<file path="config.mk">
export PLATFORM = ihp-sg13g2
export DESIGN_NAME = rv32i_fetch_ctrl
export DESIGN_NICKNAME = d
export VERILOG_FILES = /design/src/rtl/rv32i_fetch_pkg.sv /design/src/rtl/rv32i_fetch_skid.sv /design/src/rtl/rv32i_fetch_ctrl.sv
export SDC_FILE = /design/constraint.sdc
export NUM_CORES = 1
export LEC_CHECK = 0
export BUFFER_PORTS_ARGS = -buffer_cell sg13g2_buf_4
export CAP_MARGIN = 20
export CORE_UTILIZATION = 28
export CTS_BUF_LIST = sg13g2_buf_16
export CTS_CLUSTER_DIAMETER = 150
export DETAILED_ROUTE_END_ITERATION = 6
export GPL_ROUTABILITY_DRIVEN = 0
export HOLD_SLACK_MARGIN = 0.15
export PLACE_DENSITY = 0.55
export SYNTH_ARGS = -nofsm -noshare
export SYNTH_HDL_FRONTEND = slang
export SYNTH_SLANG_ARGS = --single-unit
</file>
<file path="constraint.sdc">
create_clock -name clk -period 1.2 [get_ports clk]
set_clock_uncertainty 0.15 [all_clocks]
set_input_delay 0.24 -clock clk [delete_from_list [all_inputs] [get_ports clk]]
set_output_delay 0.24 -clock clk [all_outputs]
set_load 0.03 [all_outputs]
</file>
<file path="src/rtl/rv32i_fetch_pkg.sv">
// Shared definitions for the RV32I instruction-fetch front end.
package rv32i_fetch_pkg;

   localparam int              XLEN             = 32;
   localparam logic [XLEN-1:0] RESET_PC_DEFAULT = 32'h0000_0000;
   localparam logic [31:0]     INST_NOP         = 32'h0000_0013;

   // Fetch state is the concatenation {infl_v, hold_v}
   typedef enum logic [1:0] {
      ST_IDLE    = 2'b00,
      ST_HOLD    = 2'b01,
      ST_STREAM  = 2'b10,
      ST_ILLEGAL = 2'b11
   } fetch_state_e;

   // Force a byte address onto a word boundary
   function automatic logic [XLEN-1:0] align_pc(input logic [XLEN-1:0] pc);
      return {pc[XLEN-1:2], 2'b00};
   endfunction

endpackage

</file>
<file path="src/rtl/rv32i_fetch_skid.sv">
// One-entry hold register that parks an instruction while decode stalls.
module rv32i_fetch_skid
   import rv32i_fetch_pkg::*;
#(
   parameter int DWIDTH = 32
) (
   input  logic              clk,
   input  logic              reset,
   input  logic              capture,
   input  logic              drain,
   input  logic              flush,
   input  logic [DWIDTH-1:0] in_data,
   input  logic [XLEN-1:0]   in_pc,
   output logic              hold_v,
   output logic [DWIDTH-1:0] hold_data,
   output logic [XLEN-1:0]   hold_pc
);

   // Hold valid: flush wins, then capture on a stall, then drain on accept
   always_ff @(posedge clk or posedge reset) begin
      if (reset)        hold_v <= 1'b0;
      else if (flush)   hold_v <= 1'b0;
      else if (capture) hold_v <= 1'b1;
      else if (drain)   hold_v <= 1'b0;
   end

   // Hold payload: loaded only when a stalled instruction is parked
   always_ff @(posedge clk) begin
      if (capture && !flush) begin
         hold_data <= in_data;
         hold_pc   <= in_pc;
      end
   end

endmodule

</file>
<file path="src/rtl/rv32i_fetch_ctrl.sv">
// Instruction-fetch sequencer: owns the fetch PC, hides the 1-cycle imem
// read latency and feeds decode over valid/ready with stall and redirect.
module rv32i_fetch_ctrl
   import rv32i_fetch_pkg::*;
#(
   parameter int              AWIDTH   = 7,
   parameter int              DWIDTH   = 32,
   parameter logic [XLEN-1:0] RESET_PC = RESET_PC_DEFAULT
) (
   input  logic              clk,
   input  logic              reset,
   output logic [AWIDTH-1:0] imem_addr,
   input  logic [DWIDTH-1:0] imem_data,
   input  logic              redirect_valid,
   input  logic [XLEN-1:0]   redirect_pc,
   output logic              inst_valid,
   input  logic              inst_ready,
   output logic [DWIDTH-1:0] inst_data,
   output logic [XLEN-1:0]   inst_pc,
   output logic              fetch_err
);

   logic [XLEN-1:0]   pc_q, pc_d;
   logic              infl_v, infl_v_d;
   logic [XLEN-1:0]   infl_pc, infl_pc_d;
   logic              err_d;
   logic              issue, capture, drain, flush;
   logic              hold_v;
   logic [DWIDTH-1:0] hold_data;
   logic [XLEN-1:0]   hold_pc;
   fetch_state_e      state;

   assign state     = fetch_state_e'({infl_v, hold_v});
   assign imem_addr = pc_q[AWIDTH+1:2];

   // Control registers: PC, in-flight flag and sticky misalignment flag
   always_ff @(posedge clk or posedge reset) begin
      if (reset) begin
         pc_q      <= RESET_PC;
         infl_v    <= 1'b0;
         fetch_err <= 1'b0;
      end else begin
         pc_q      <= pc_d;
         infl_v    <= infl_v_d;
         fetch_err <= err_d;
      end
   end

   // PC of the word the imem is reading this cycle
   always_ff @(posedge clk) begin
      infl_pc <= infl_pc_d;
   end

   // Next-state: redirect first, then issue/stall decisions per state
   always_comb begin
      issue     = 1'b0;
      capture   = 1'b0;
      drain     = 1'b0;
      flush     = 1'b0;
      pc_d      = pc_q;
      infl_v_d  = 1'b0;
      infl_pc_d = infl_pc;
      err_d     = fetch_err;
      if (redirect_valid) begin
         flush = 1'b1;
         pc_d  = align_pc(redirect_pc);
         err_d = fetch_err | (redirect_pc[1:0] != 2'b00);
      end else begin
         case (state)
            ST_IDLE:    issue = 1'b1;
            ST_STREAM: begin
               if (inst_ready) issue   = 1'b1;
               else            capture = 1'b1;
            end
            ST_HOLD: begin
               if (inst_ready) begin
                  drain = 1'b1;
                  issue = 1'b1;
               end
            end
            ST_ILLEGAL: ;
            default:    ;
         endcase
         // Re-presenting the held address while not issuing is harmless
         if (issue) begin
            pc_d      = pc_q + 32'd4;
            infl_v_d  = 1'b1;
            infl_pc_d = pc_q;
         end
      end
   end

   rv32i_fetch_skid #(
      .DWIDTH (DWIDTH)
   ) u_skid (
      .clk       (clk),
      .reset     (reset),
      .capture   (capture),
      .drain     (drain),
      .flush     (flush),
      .in_data   (imem_data),
      .in_pc     (infl_pc),
      .hold_v    (hold_v),
      .hold_data (hold_data),
      .hold_pc   (hold_pc)
   );

   // A redirect kills the presented instruction in the same cycle
   assign inst_valid = (infl_v | hold_v) & ~redirect_valid;
   assign inst_data  = hold_v ? hold_data : (infl_v ? imem_data : DWIDTH'(INST_NOP));
   assign inst_pc    = hold_v ? hold_pc : infl_pc;

   // Streaming and holding are mutually exclusive
   a_state_legal: assert property (@(posedge clk) disable iff (reset) !(infl_v && hold_v));

endmodule

</file>
<file path="ihp-sg13g2_excerpts/config.mk">
# Some lines of ihp-sg13g2/config.mk
# The design's config.mk overrides what is set with ?=.
export DONT_USE_CELLS += \
sg13g2_lgcp_1 \
sg13g2_sighold \
sg13g2_slgcp_1 \
sg13g2_dfrbp_2
export CORE_MARGIN ?= 17.5
export PLACE_DENSITY ?= 0.65
export MIN_ROUTING_LAYER    ?= Metal2
export MAX_ROUTING_LAYER    ?= Metal5
</file>
<file path="ihp-sg13g2_excerpts/tech.lef">
# Some lines of ihp-sg13g2/lef/sg13g2_tech.lef
LAYER Metal2
  TYPE ROUTING ;
  DIRECTION VERTICAL ;
  PITCH 0.48 ;
  WIDTH 0.20 ;
END Metal2
LAYER Metal3
  TYPE ROUTING ;
  DIRECTION HORIZONTAL ;
  PITCH 0.42 ;
  WIDTH 0.20 ;
END Metal3
LAYER Metal4
  TYPE ROUTING ;
  DIRECTION VERTICAL ;
  PITCH 0.48 ;
  WIDTH 0.20 ;
END Metal4
LAYER Metal5
  TYPE ROUTING ;
  DIRECTION HORIZONTAL ;
  PITCH 0.42 ;
  WIDTH 0.20 ;
END Metal5
# Some lines of ihp-sg13g2/lef/sg13g2_stdcell.lef
SITE CoreSite
  CLASS CORE ;
  SIZE 0.48 BY 3.78 ;
END CoreSite
</file>
<file path="ihp-sg13g2_excerpts/setRC.tcl">
# Some lines of ihp-sg13g2/setRC.tcl
# Resistance in kohm and capacitance in pF, per um of wire. Final timing uses extracted values instead.
set_layer_rc -layer Metal2 -resistance 2.53519E-03 -capacitance 1.69121E-04
set_layer_rc -layer Metal3 -resistance 1.54329E-03 -capacitance 1.82832E-04
set_layer_rc -layer Metal4 -resistance 6.31424E-04 -capacitance 1.66454E-04
set_layer_rc -layer Metal5 -resistance 6.84051E-04 -capacitance 8.57431E-05
set_wire_rc -signal -resistance 2.07259E-03 -capacitance 1.73072E-04
set_wire_rc -clock -resistance 2.48603E-03 -capacitance 1.44812E-04
</file>
<file path="ihp-sg13g2_excerpts/cells.lib">
/* An excerpt, not the whole library; the values are those that the flow read. It holds, for a
   selection of cell families, the type with the most instances after synthesis of the first run.
   Some cells of the worst setup path after layout of the first run are included. Delay tables are
   given for some arcs of that path. Of an arc's conditions, only those that set its delay on the
   path are kept. The other tables are samples, cut to their first index points. Other cells,
   attributes and tables are omitted. */
/* ihp-sg13g2/lib/sg13g2_stdcell_typ_1p20V_25C.lib */
library (sg13g2_stdcell_typ_1p20V_25C) {
  delay_model : table_lookup;
  capacitive_load_unit (1,pf);
  leakage_power_unit : "1pW";
  time_unit : "1ns";
  voltage_unit : "1V";
  input_threshold_pct_fall : 50;
  input_threshold_pct_rise : 50;
  nom_temperature : 25;
  nom_voltage : 1.2;
  output_threshold_pct_fall : 50;
  output_threshold_pct_rise : 50;
  slew_lower_threshold_pct_fall : 20;
  slew_lower_threshold_pct_rise : 20;
  slew_upper_threshold_pct_fall : 80;
  slew_upper_threshold_pct_rise : 80;
  operating_conditions (sg13g2_stdcell_typ_1p20V_25C) {
    process : 1;
    temperature : 25;
    voltage : 1.2;
  }
  lu_table_template (TIMING_DELAY_7x7ds1) {
    variable_1 : input_net_transition;
    variable_2 : total_output_net_capacitance;
  }
  power_lut_template (passive_POWER_7x1ds1) {
    variable_1 : input_transition_time;
  }
  cell (sg13g2_buf_1) {
    area : 7.2576;
    pin (X) {
      direction : "output";
      function : "A";
      max_capacitance : 0.3;
      timing () {
        related_pin : "A";
        timing_sense : positive_unate;
        timing_type : combinational;
        cell_rise (TIMING_DELAY_7x7ds1) {
          index_1 ("0.0186, 0.0966, 0.174, 0.3294, 0.6408, 1.263, 2.5074");
          index_2 ("0.001, 0.0234, 0.039, 0.0648, 0.108, 0.18, 0.3");
          values ( \
            "0.0497009, 0.115315, 0.158891, 0.230819, 0.350969, 0.551218, 0.884669", \
            "0.0829743, 0.149228, 0.192875, 0.26469, 0.385024, 0.585176, 0.91895", \
            "0.103788, 0.170779, 0.214343, 0.286279, 0.406452, 0.606907, 0.940268", \
            "0.132908, 0.202704, 0.246186, 0.317797, 0.437829, 0.63809, 0.971759", \
            "0.172056, 0.249008, 0.292117, 0.363637, 0.483223, 0.683356, 1.01661", \
            "0.224761, 0.315172, 0.358203, 0.429152, 0.5489, 0.747993, 1.08054", \
            "0.295565, 0.406667, 0.45348, 0.525325, 0.64542, 0.845755, 1.1786" \
          );
        }
      }
    }
    pin (A) {
      direction : "input";
      capacitance : 0.00226339;
    }
  }
  cell (sg13g2_dfrbpq_1) {
    area : 48.9888;
    cell_leakage_power : 510.516;
    pin (Q) {
      direction : "output";
      function : "IQ";
      max_capacitance : 0.3;
    }
    pin (CLK) {
      direction : "input";
      capacitance : 0.00276968;
      internal_power () {
        rise_power (passive_POWER_7x1ds1) {
          index_1 ("0.0186, 0.0966");
          values ( \
            "0.0110468, 0.0106605" \
          );
        }
      }
    }
    pin (D) {
      direction : "input";
      capacitance : 0.00141962;
    }
    pin (RESET_B) {
      direction : "input";
      capacitance : 0.00508666;
    }
    ff (IQ,IQN) {
      clear : "RESET_B'";
      clocked_on : "CLK";
      next_state : "D";
    }
  }
  cell (sg13g2_dfrbpq_2) {
    area : 50.8032;
    pin (Q) {
      direction : "output";
      function : "IQ";
      max_capacitance : 0.6;
      timing () {
        related_pin : "CLK";
        timing_sense : non_unate;
        timing_type : rising_edge;
        cell_rise (TIMING_DELAY_7x7ds1) {
          index_1 ("0.0186, 0.0966, 0.174, 0.3294, 0.6408, 1.263, 2.5074");
          index_2 ("0.001, 0.0468, 0.078, 0.1296, 0.216, 0.36, 0.6");
          values ( \
            "0.167479, 0.239245, 0.282804, 0.354412, 0.474129, 0.673521, 1.006", \
            "0.205028, 0.276785, 0.320311, 0.392013, 0.511729, 0.711206, 1.04357", \
            "0.230715, 0.302456, 0.345941, 0.417511, 0.537241, 0.736556, 1.0695", \
            "0.269105, 0.340814, 0.384362, 0.455974, 0.575667, 0.774967, 1.10725", \
            "0.3243, 0.396061, 0.439583, 0.511148, 0.630938, 0.830225, 1.16242", \
            "0.400433, 0.47233, 0.515871, 0.587529, 0.707205, 0.906748, 1.23883", \
            "0.502744, 0.575123, 0.618683, 0.690349, 0.810033, 1.00941, 1.34157" \
          );
        }
      }
    }
    pin (CLK) {
      direction : "input";
      capacitance : 0.00277906;
    }
    pin (D) {
      direction : "input";
      capacitance : 0.00142328;
    }
    pin (RESET_B) {
      direction : "input";
      capacitance : 0.00513072;
    }
    ff (IQ,IQN) {
      clear : "RESET_B'";
      clocked_on : "CLK";
      next_state : "D";
    }
  }
  cell (sg13g2_inv_1) {
    area : 5.4432;
    cell_leakage_power : 63.0032;
    pin (Y) {
      direction : "output";
      function : "!(A)";
      max_capacitance : 0.3;
    }
    pin (A) {
      direction : "input";
      capacitance : 0.00286745;
    }
  }
  cell (sg13g2_mux2_1) {
    area : 18.144;
    cell_leakage_power : 246.339;
    pin (X) {
      direction : "output";
      function : "(!S*A0)+(S*A1)";
      max_capacitance : 0.3;
      timing () {
        related_pin : "S";
        timing_sense : negative_unate;
        timing_type : combinational;
        when : "(A0 * !A1)";
        cell_fall (TIMING_DELAY_7x7ds1) {
          index_1 ("0.0186, 0.0966, 0.174, 0.3294, 0.6408, 1.263, 2.5074");
          index_2 ("0.001, 0.0234, 0.039, 0.0648, 0.108, 0.18, 0.3");
          values ( \
            "0.138607, 0.204684, 0.240811, 0.299048, 0.395457, 0.555442, 0.821987", \
            "0.171992, 0.237997, 0.274246, 0.332492, 0.428918, 0.58914, 0.855724", \
            "0.193266, 0.259153, 0.295551, 0.353757, 0.450214, 0.610351, 0.876965", \
            "0.223782, 0.289763, 0.326061, 0.384371, 0.480781, 0.640974, 0.90745", \
            "0.268417, 0.334422, 0.370815, 0.429111, 0.525507, 0.685743, 0.952196", \
            "0.330238, 0.396961, 0.433315, 0.491585, 0.588106, 0.748273, 1.01484", \
            "0.412935, 0.481315, 0.517845, 0.576458, 0.672935, 0.833431, 1.0999" \
          );
        }
      }
    }
    pin (A0) {
      direction : "input";
      capacitance : 0.00278055;
    }
    pin (A1) {
      direction : "input";
      capacitance : 0.00288461;
    }
    pin (S) {
      direction : "input";
      capacitance : 0.00505031;
    }
  }
}
</file>
# --- Word level (Yosys, flattened, before mapping) ---
# Cells that the tools add are included.
word_totals:
  regBits: 131
  out_inout_bits: 73
  elab_cells: 41
op_classes:
  add_sub_neg: 1
  n_bitwise: 4
  n_mux: 19
  n_reduce_logical: 8
  eq_ne: 2
ops:
  columns: ["operator", "count"]
  rows:
  - ["two-way mux 32 bit", 5]
  - ["adder 32 x 3 -> 32 bit, second input constant", 1]
  - ["two-way mux 1 bit", 13]
  - ["nonzero test 2 bit", 2]
  - ["nonzero test 3 bit", 1]
  - ["equality test 2 x 1 -> 1 bit, second input constant", 1]
  - ["equality test 2 bit, second input constant", 1]
  - ["zero test 2 bit", 1]
  - ["bitwise OR 1 bit", 2]
  - ["case mux 1 bit (2 select lines)", 1]
  - ["AND reduction 2 bit", 1]
  - ["OR reduction 2 bit", 1]
  - ["bitwise AND 1 bit", 1]
  - ["logical AND 1 bit", 1]
  - ["zero test 1 bit", 1]
  - ["NOT 1 bit", 1]

# --- Logic depth before layout (Yosys ltp) ---
# Gate-level depths: netlist of the first run.
logic_depth:
  depth_word: 6
  depth_mapped: 8
  depth_no_buf: 5

# --- By module ---
# A second synthesis of the first run with hierarchy kept.
unflattened:
  cells_unflattened: 547
  hier_area_um2: 11458.4
by_module_without_submodules:
  columns: ["module", "area_per_inst_um2", "cells_per_inst", "n_inst"]
  rows:
  - ["rv32i_fetch_ctrl", 6768.2, 405, 1]
  - ["rv32i_fetch_skid", 4690.2, 142, 1]

# --- Least setup slack after synthesis of the first run ---
# Ideal clock, no wire load.
synth_timing:
  kind: "register to register"
  startpoint: "register pc_q[9]"
  endpoint: "register pc_q[19]"
  path_buffers: 2
  stages_incl_launch_ff: 8
  path_slack_ns: -0.120
  arrival_ns: 1.041
  setup_time_ns: 0.128
  cell_sequence: "dfrbpq_1 > buf_8 > nand4_1 > nor4_2 > buf_8 > nand4_1 > xor2_1 > o21ai_1"
synth_between:
  elab_chain_len: 3
synth_rtl:
  columns: ["item", "line_no", "rtl"]
  rows:
  - ["start: declaration", "rv32i_fetch_ctrl.sv:23", "logic [XLEN-1:0] pc_q, pc_d;"]
  - ["start signal: assignment", "rv32i_fetch_ctrl.sv:43", "pc_q <= pc_d;"]
  - ["adder 32 x 3 -> 32 bit", "rv32i_fetch_ctrl.sv:86", "pc_d = pc_q + 32'd4;"]
  - ["two-way mux 32 bit", "rv32i_fetch_ctrl.sv:85", "if (issue) begin"]
  - ["two-way mux 32 bit", "rv32i_fetch_ctrl.sv:64", "if (redirect_valid) begin"]
# Every way passes these cells. The select of a mux whose other input is x is not followed.
# A chain may end at the register's enable or synchronous reset.

# --- Worst setup path after layout of the first run ---
layout_timing:
  startpoint: "register u_skid.hold_v"
  endpoint: "output inst_pc[30]"
layout_between:
  elab_chain_len: 1
layout_rtl:
  columns: ["item", "line_no", "rtl"]
  rows:
  - ["start: declaration", "rv32i_fetch_skid.sv:14", "output logic hold_v,"]
  - ["start signal: assignment", "rv32i_fetch_skid.sv:21", "if (reset) hold_v <= 1'b0;"]
  - ["start signal: assignment", "rv32i_fetch_skid.sv:22", "else if (flush) hold_v <= 1'b0;"]
  - ["start signal: assignment", "rv32i_fetch_skid.sv:23", "else if (capture) hold_v <= 1'b1;"]
  - ["two-way mux 32 bit", "rv32i_fetch_ctrl.sv:111", "assign inst_pc = hold_v ? hold_pc : infl_pc;"]
  - ["end: declaration", "rv32i_fetch_ctrl.sv:19", "output logic [XLEN-1:0] inst_pc,"]
# Every way passes these cells.

# --- Cells and area after synthesis of the first run, for the excerpt's cell types ---
synth_cell_usage:
  columns: ["cell", "count", "total_area_um2"]
  rows:
  - ["dfrbpq_1", 125, 6123.6]
  - ["mux2_1", 121, 2195.4]
  - ["inv_1", 45, 244.9]
  - ["buf_1", 32, 232.2]
  - ["types not in the excerpt (29)", 229, 2330.3]
  - ["all cells", 552, 11126.5]

# --- Slew, load and delay along the final worst setup path of the first run ---
# Extracted parasitics: loads include the wires, and delays are computed at the effective capacitance, not at the whole load.
layout_launch:
  kind: "register to output"
  launch_clk_at_ns: 0.2772
layout_path_arcs:
  columns: ["cell", "pins", "edges", "wire_delay_in_ns", "input_slew_ns", "load_cap_pF", "arc_delay_ns", "out_arrival_ns"]
  rows:
  - ["dfrbpq_2", "CLK to Q", "rise to rise", 0.0000, 0.0190, 0.0452, 0.2359, 0.5131]
  - ["buf_1", "A to X", "rise to rise", 0.0003, 0.1016, 0.0097, 0.1099, 0.6233]
  - ["buf_8", "A to X", "rise to rise", 0.0001, 0.0499, 0.0512, 0.0903, 0.7137]
  - ["buf_8", "A to X", "rise to rise", 0.0006, 0.0384, 0.0365, 0.0791, 0.7934]
  - ["mux2_1", "S to X", "rise to fall", 0.0011, 0.0313, 0.0075, 0.1633, 0.9577]
  - ["buf_4", "A to X", "fall to fall", 0.0001, 0.0466, 0.0337, 0.0983, 1.0562]
layout_path_end:
  arrival_ns: 1.0568
  required_time_ns: 0.8100
  path_slack_ns: -0.2468

==> impl_metrics.env, run 1 <==
export IMPL_status="finished, violations left"
export IMPL_violations="fanout limit, setup timing"
export IMPL_synth_area_leaders="dfrbpq_1 55%, mux2_1 20%, a22oi_1 3.1%, nand2_1 2.6%, o21ai_1 2.6%"
export IMPL_yosysTopAreaCell="dfrbpq_1"
export IMPL_fin_crit_ps=1450
export IMPL_rr_endpoint="pc_q[27]"
export IMPL_end_kind="output port"
export IMPL_period_share_pct=121
export IMPL_ir_drop_mv=29.5
export IMPL_slew_headroom_pct=91.8
export IMPL_multiInputGateArea_mm2=0.00440
export IMPL_synth_comb_area_leader="multiplexers"
export IMPL_synthXorXnorAreaFrac_pct=3.39
export IMPL_cp_data_required_time_ps=810
export IMPL_via_per_inst=5.06
export IMPL_leakage_uw=1.45
export IMPL_tap_cells=0
export IMPL_ioPinCount=141
export IMPL_place_ws_ps=-220
export IMPL_hold_viol=0
export IMPL_synth_top_area_share_pct=55.0
export IMPL_drive_gt1_share_pct=29.2
export IMPL_timing_final_ws_setup_ps=-247
export IMPL_synth_area_mm2=0.0111
export IMPL_maxCapViolCount=0
export IMPL_clock_path_buffers=3
export IMPL_fillers=2130
export IMPL_ant_nets=0
export IMPL_post_synth_and_or_nand_nor_area_fraction_pct=9.38
export IMPL_htree_levels=5
export IMPL_dp_hpwl_um=18600
export IMPL_grt_pass1_vias=5670
export IMPL_wl_per_cell_um=25.3
export IMPL_cts_buffers=49
export IMPL_setup_viol=119
export IMPL_worstMarginPinSlew_ps=207
export IMPL_rr_worst_depth=8
export IMPL_route_vias_total=5128
export IMPL_synth_distinct_cells=33
export IMPL_yosys_warnings=1
export IMPL_hold_end="u_skid.hold_data[1]"
export IMPL_antenna_found_initial=0
export IMPL_areaGrowthSynthToFinish_pct=74.4
export IMPL_mostFrequentLayoutCell="dfrbpq_1"
export IMPL_pwr_density_cell_mw_per_mm2=926
export IMPL_initial_core_util_pct=28.5
export IMPL_root_buffer="buf_16"
export IMPL_grt_usage_pct=6.29
export IMPL_num_rows=52
export IMPL_grt_max_degree=17
export IMPL_drv_slew=0
export IMPL_die_w_um=234
export IMPL_crit_type="register to output port"
export IMPL_grt_pass1_wl_um=39400
export IMPL_worstReg2RegStart="pc_q[12]"
export IMPL_core_area_mm2=0.0391
export IMPL_first_pass_iters=5
export IMPL_synth_avg_cell_area_um2=20.2
export IMPL_hold_start="u_skid.hold_data[1]"
export IMPL_die_area_mm2=0.0549
export IMPL_cts_tree="built"
export IMPL_whs_ps=157
export IMPL_drt_total_wl_um=25700
export IMPL_io_buffers=138
export IMPL_synth_ff_latch_count=125
export IMPL_fanout_violations=1
export IMPL_seq_area_mm2=0.00613
export IMPL_first_iter_violations=180
export IMPL_die_y_um=234
export IMPL_grt_overflow=0
export IMPL_clk_pin_slew_ps=20
export IMPL_seq_area_frac_synth_pct=55.0
export IMPL_fin_nets=1080
export IMPL_fmax_ghz=0.691
export IMPL_synth_cells=552
export IMPL_arrival_ps=1060
export IMPL_min_path_type="register to register"
export IMPL_synth_compound_area_share_pct=6.19
export IMPL_drc=0
export IMPL_synth_mux_area_share_pct=19.7
export IMPL_diodes=0
export IMPL_final_cell_mix="122 x dfrbpq_1, 119 x mux2_1, 119 x buf_4, 92 x tiehi, 76 x dlygate4sd3_1"
export IMPL_r2r_slack_ps=-200
export IMPL_rsz0062_at_grt="true"
export IMPL_clock_sinks=125
export IMPL_clock_latency_ps=290
export IMPL_critPathLaunchType="register"
export IMPL_path_max_fanout=6
export IMPL_min_path_cells=2
## worst max-delay path by stage
stage,cells after the start,to,from
floorplan,7,pc_q[19],pc_q[9]
global placement,7,pc_q[17],inst_ready
detailed placement,7,pc_q[17],inst_ready
CTS,6,inst_data[26],u_skid.hold_v
global route,8,inst_data[26],infl_v
finish,5,inst_pc[30],u_skid.hold_v
## Yosys cell counts
master,count
and4_1,1
nor4_1,5
dfrbpq_1,125
nand2_1,40
tiehi,1
and2_1,4
a21oi_2,1
xnor2_1,10
nand3b_1,1
xor2_1,16
or2_1,1
nor3_1,6
a221oi_1,1
nand4_1,20
buf_1,32
a21o_1,1
a22oi_1,32
inv_1,45
nor2_1,6
o21ai_1,32
nor2b_1,4
mux2_1,121
buf_2,16
and3_1,2
a21oi_1,1
nor4_2,1
buf_8,2
nand3_1,13
nand2b_1,6
tielo,1
nor2_2,1
or4_1,3
buf_4,1
## critical path, cell delays in order (launching register included)
cell and delay [ps]:
dfrbpq_2 240, buf_1 110, buf_8 90, buf_8 80, mux2_1 160, buf_4 100
## state kept, by name, indices dropped and copies added, names as in the netlist
register,cells
infl_v,1
u_skid.hold_v,1
pc_q,30
fetch_err,1
u_skid.hold_pc,30
infl_pc,30
u_skid.hold_data,32
## stage by stage
step,instances,total power [uW],setup TNS (ps),utilization (%),area (um2)
2_1_floorplan,644,8650,-1130,-,11900
3_3_place_gp,863,9680,-10610,38.1,14900
3_5_place_dp,863,9700,-11720,38.1,14900
4_1_cts,1004,18000,-18880,48.8,19000
5_1_grt,1013,18600,-26010,49.7,19400
6_report,1013,18000,-18050,49.7,19400
## what timing repair did
| item | 4_1_cts | 5_1_grt |
|---|---|---|
| hold buffers | 75 | 1 |
| setup endpoints to repair | 121 | 135 |
| resized for setup | 73 | 35 |
| setup buffers | 15 | 10 |
| endpoints found under the hold margin | 70 | 1 |
| pin swaps | 19 | 35 |
## kinds of logic after synthesis
| logic type | count (synthesis) |
|---|---|
| mux | 121 |
| flops | 125 |
| compound gates | 68 |
| other cells | 2 |
| simple gates | 114 |
| buf+inv | 96 |
| xor+xnor | 26 |
## final cells by class
cell class / instances / share of cell area [%]
Clock inverter: 3 / 0.0842
Multi-Input combinational cell: 329 / 22.7
Inverter: 45 / 1.30
Sequential cell: 125 / 31.6
Clock buffer: 49 / 11.5
Tie cell: 94 / 3.52
Timing Repair Buffer: 368 / 29.4
## power breakdown
group / switching (uW) / total [uW] / internal (uW)
Clock: 1930 / 7840 / 5910
Combinational: 1160 / 2890 / 1720
Sequential: 345 / 7250 / 6900
## layer usage
metal | vias to the layer above | global-route usage [%] | wire (um)
Metal5 | - | 0 | 0
Metal4 | 0 | 0 | 195
Metal3 | 39 | 10.3 | 11500
Metal2 | 2242 | 15.4 | 14000
Metal1 | 2847 | - | -
Note: power is estimated with default switching activity, not from simulation.
==> run 2, diff against run 1 <==
--- a/config.mk
+++ b/config.mk
@@ -5,15 +5,16 @@
 export SDC_FILE = /design/constraint.sdc
 export NUM_CORES = 1
 export LEC_CHECK = 0
-export BUFFER_PORTS_ARGS = -buffer_cell sg13g2_buf_4
 export CAP_MARGIN = 20
-export CORE_UTILIZATION = 28
+export CORE_UTILIZATION = 55
 export CTS_BUF_LIST = sg13g2_buf_16
 export CTS_CLUSTER_DIAMETER = 150
 export DETAILED_ROUTE_END_ITERATION = 6
+export DONT_BUFFER_PORTS = 1
 export GPL_ROUTABILITY_DRIVEN = 0
 export HOLD_SLACK_MARGIN = 0.15
-export PLACE_DENSITY = 0.55
+export PLACE_DENSITY = 0.84
+export RECOVER_POWER = 100
 export SYNTH_ARGS = -nofsm -noshare
 export SYNTH_HDL_FRONTEND = slang
 export SYNTH_SLANG_ARGS = --single-unit
==> impl_metrics.env, run 2 (same netlist as run 1, synthesis figures left out) <==
export IMPL_status="finished, violations left"
export IMPL_violations="hold timing, fanout limit, setup timing"
export IMPL_fin_tns_setup_ps=-25940
export IMPL_wl_per_cell_um=41.7
export IMPL_clock_latency_ps=290
export IMPL_multiInputGateArea_mm2=0.00448
export IMPL_fin_nets=947
export IMPL_period_share_pct=134
export IMPL_critPathLaunch="pc_q[11]"
export IMPL_power_uw=18100
export IMPL_fmax_ghz=0.621
export IMPL_num_rows=37
export IMPL_largest_reg_flops=32
export IMPL_path_max_fanout=5
export IMPL_clk_pin_slew_ps=20
export IMPL_slew_headroom_pct=87.4
export IMPL_dr_wl_metal3_um=13100
export IMPL_ioPinCount=141
export IMPL_die_area_mm2=0.0314
export IMPL_seq_area_mm2=0.00614
export IMPL_ir_drop_mv=49.9
export IMPL_route_vias_total=6085
export IMPL_htree_levels=5
export IMPL_cp_endpoint="pc_q[19]"
export IMPL_final_cell_mix="116 x dfrbpq_1, 92 x tiehi, 91 x mux2_1, 83 x dlygate4sd3_1, 74 x buf_16"
export IMPL_via_per_inst=6.91
export IMPL_setup_viol=186
export IMPL_grt_pass1_vias=5751
export IMPL_fanout_violations=1
export IMPL_worstReg2RegStart="pc_q[11]"
export IMPL_clock_sinks=125
export IMPL_io_buffers=0
export IMPL_drc=0
export IMPL_crit_type="register to register"
export IMPL_metal4_wirelength_um=4350
export IMPL_clock_path_buffers=3
export IMPL_utilization_pct=90.3
export IMPL_cts_tree="built"
export IMPL_drive_gt1_share_pct=26.4
export IMPL_grt_overflow=0
export IMPL_largest_register="u_skid.hold_data"
export IMPL_dp_hpwl_um=16700
export IMPL_leakage_uw=0.371
export IMPL_tap_cells=0
export IMPL_grt_usage_pct=13.4
export IMPL_areaGrowthSynthToFinish_pct=60.8
export IMPL_grt_pass1_wl_um=46200
export IMPL_min_path_type="primary input to register"
export IMPL_end_kind="register"
export IMPL_whs_ps=-88.0
export IMPL_fillers=418
export IMPL_drv_slew=0
export IMPL_diodes=0
export IMPL_mostFrequentLayoutCell="dfrbpq_1"
export IMPL_timing_final_ws_setup_ps=-411
export IMPL_rr_worst_depth=8
export IMPL_hold_viol=28
export IMPL_grt_max_degree=69
export IMPL_cp_data_required_time_ps=1170
export IMPL_core_area_mm2=0.0198
export IMPL_rsz0062_at_grt="true"
export IMPL_rr_endpoint="pc_q[19]"
export IMPL_drt_total_wl_um=36700
export IMPL_first_iter_violations=500
export IMPL_critPathLaunchType="register"
export IMPL_die_y_um=177
export IMPL_maxCapViolCount=0
export IMPL_fin_crit_ps=1610
export IMPL_pwr_density_cell_mw_per_mm2=1010
export IMPL_die_w_um=177
export IMPL_worstMarginPinSlew_ps=315
export IMPL_initial_core_util_pct=56.2
export IMPL_wl_metal2_um=19200
export IMPL_place_ws_ps=-182
export IMPL_cts_buffers=49
export IMPL_antenna_found_initial=0
export IMPL_ant_nets=0
export IMPL_r2r_slack_ps=-410
export IMPL_arrival_ps=1580
export IMPL_first_pass_iters=5
export IMPL_root_buffer="buf_16"
export IMPL_min_path_cells=1
==> run 2: how the worst min path moves through the flow <==
stage	endpoint	startpoint
6_report	u_skid.hold_v	redirect_valid
5_1_grt	pc_q[29]	redirect_valid
4_1_cts	u_skid.hold_v	redirect_valid
3_5_place_dp	u_skid.hold_data[1]	u_skid.hold_data[1]
3_3_place_gp	u_skid.hold_data[1]	u_skid.hold_data[1]
2_1_floorplan	u_skid.hold_data[0]	u_skid.hold_data[0]
==> run 2: cell type report <==
class                   count  share of cell area, %
flip-flops and latches    125                   34.3
multi-input cells         329                   25.0
repair buffers            235                   22.6
clock buffers              49                   12.4
tie cells                  94                   3.81
inverters                  45                   1.71
clock inverters             3                 0.0913
==> run 2: power by group <==
part / switching (uW) / internal [uW]
registers: 488 / 6910
clock network: 2120 / 5910
logic: 1320 / 1320
total: 3920 / 14100
==> run 2: per-stage QoR <==
| stage | instances | cell area [um2] |
|---|---|---|
| final | 880 | 17900 |
| after global placement | 697 | 12600 |
| after CTS | 849 | 16800 |
| after detailed placement | 697 | 12600 |
| after floorplan | 644 | 11900 |
| after global routing | 880 | 17900 |
==> run 2: repair_timing <==
action / in CTS / in global routing
resized for setup: 125 / 85
hold endpoints to repair: 70 / 29
pin swaps: 24 / 44
hold buffers: 77 / 6
setup endpoints to repair: 109 / 184
setup buffers: 27 / 26
==> run 2: critical path: stages, from the launching register on <==
cell      delay, ps
dfrbpq_1        190
nand4_1         110
buf_2           110
nor4_2          110
buf_2           170
buf_2           130
nand4_1         140
xor2_1          140
o21ai_1         190
==> run 2: metal layers <==
| metal | GRT usage [%] | share of wire, % | up-vias |
|---|---|---|---|
| Metal1 | - | - | 2579 |
| Metal2 | 37.0 | 52 | 3018 |
| Metal3 | 17.6 | 36 | 480 |
| Metal4 | 1.50 | 12 | 8 |
| Metal5 | 0 | 0.11 | - |
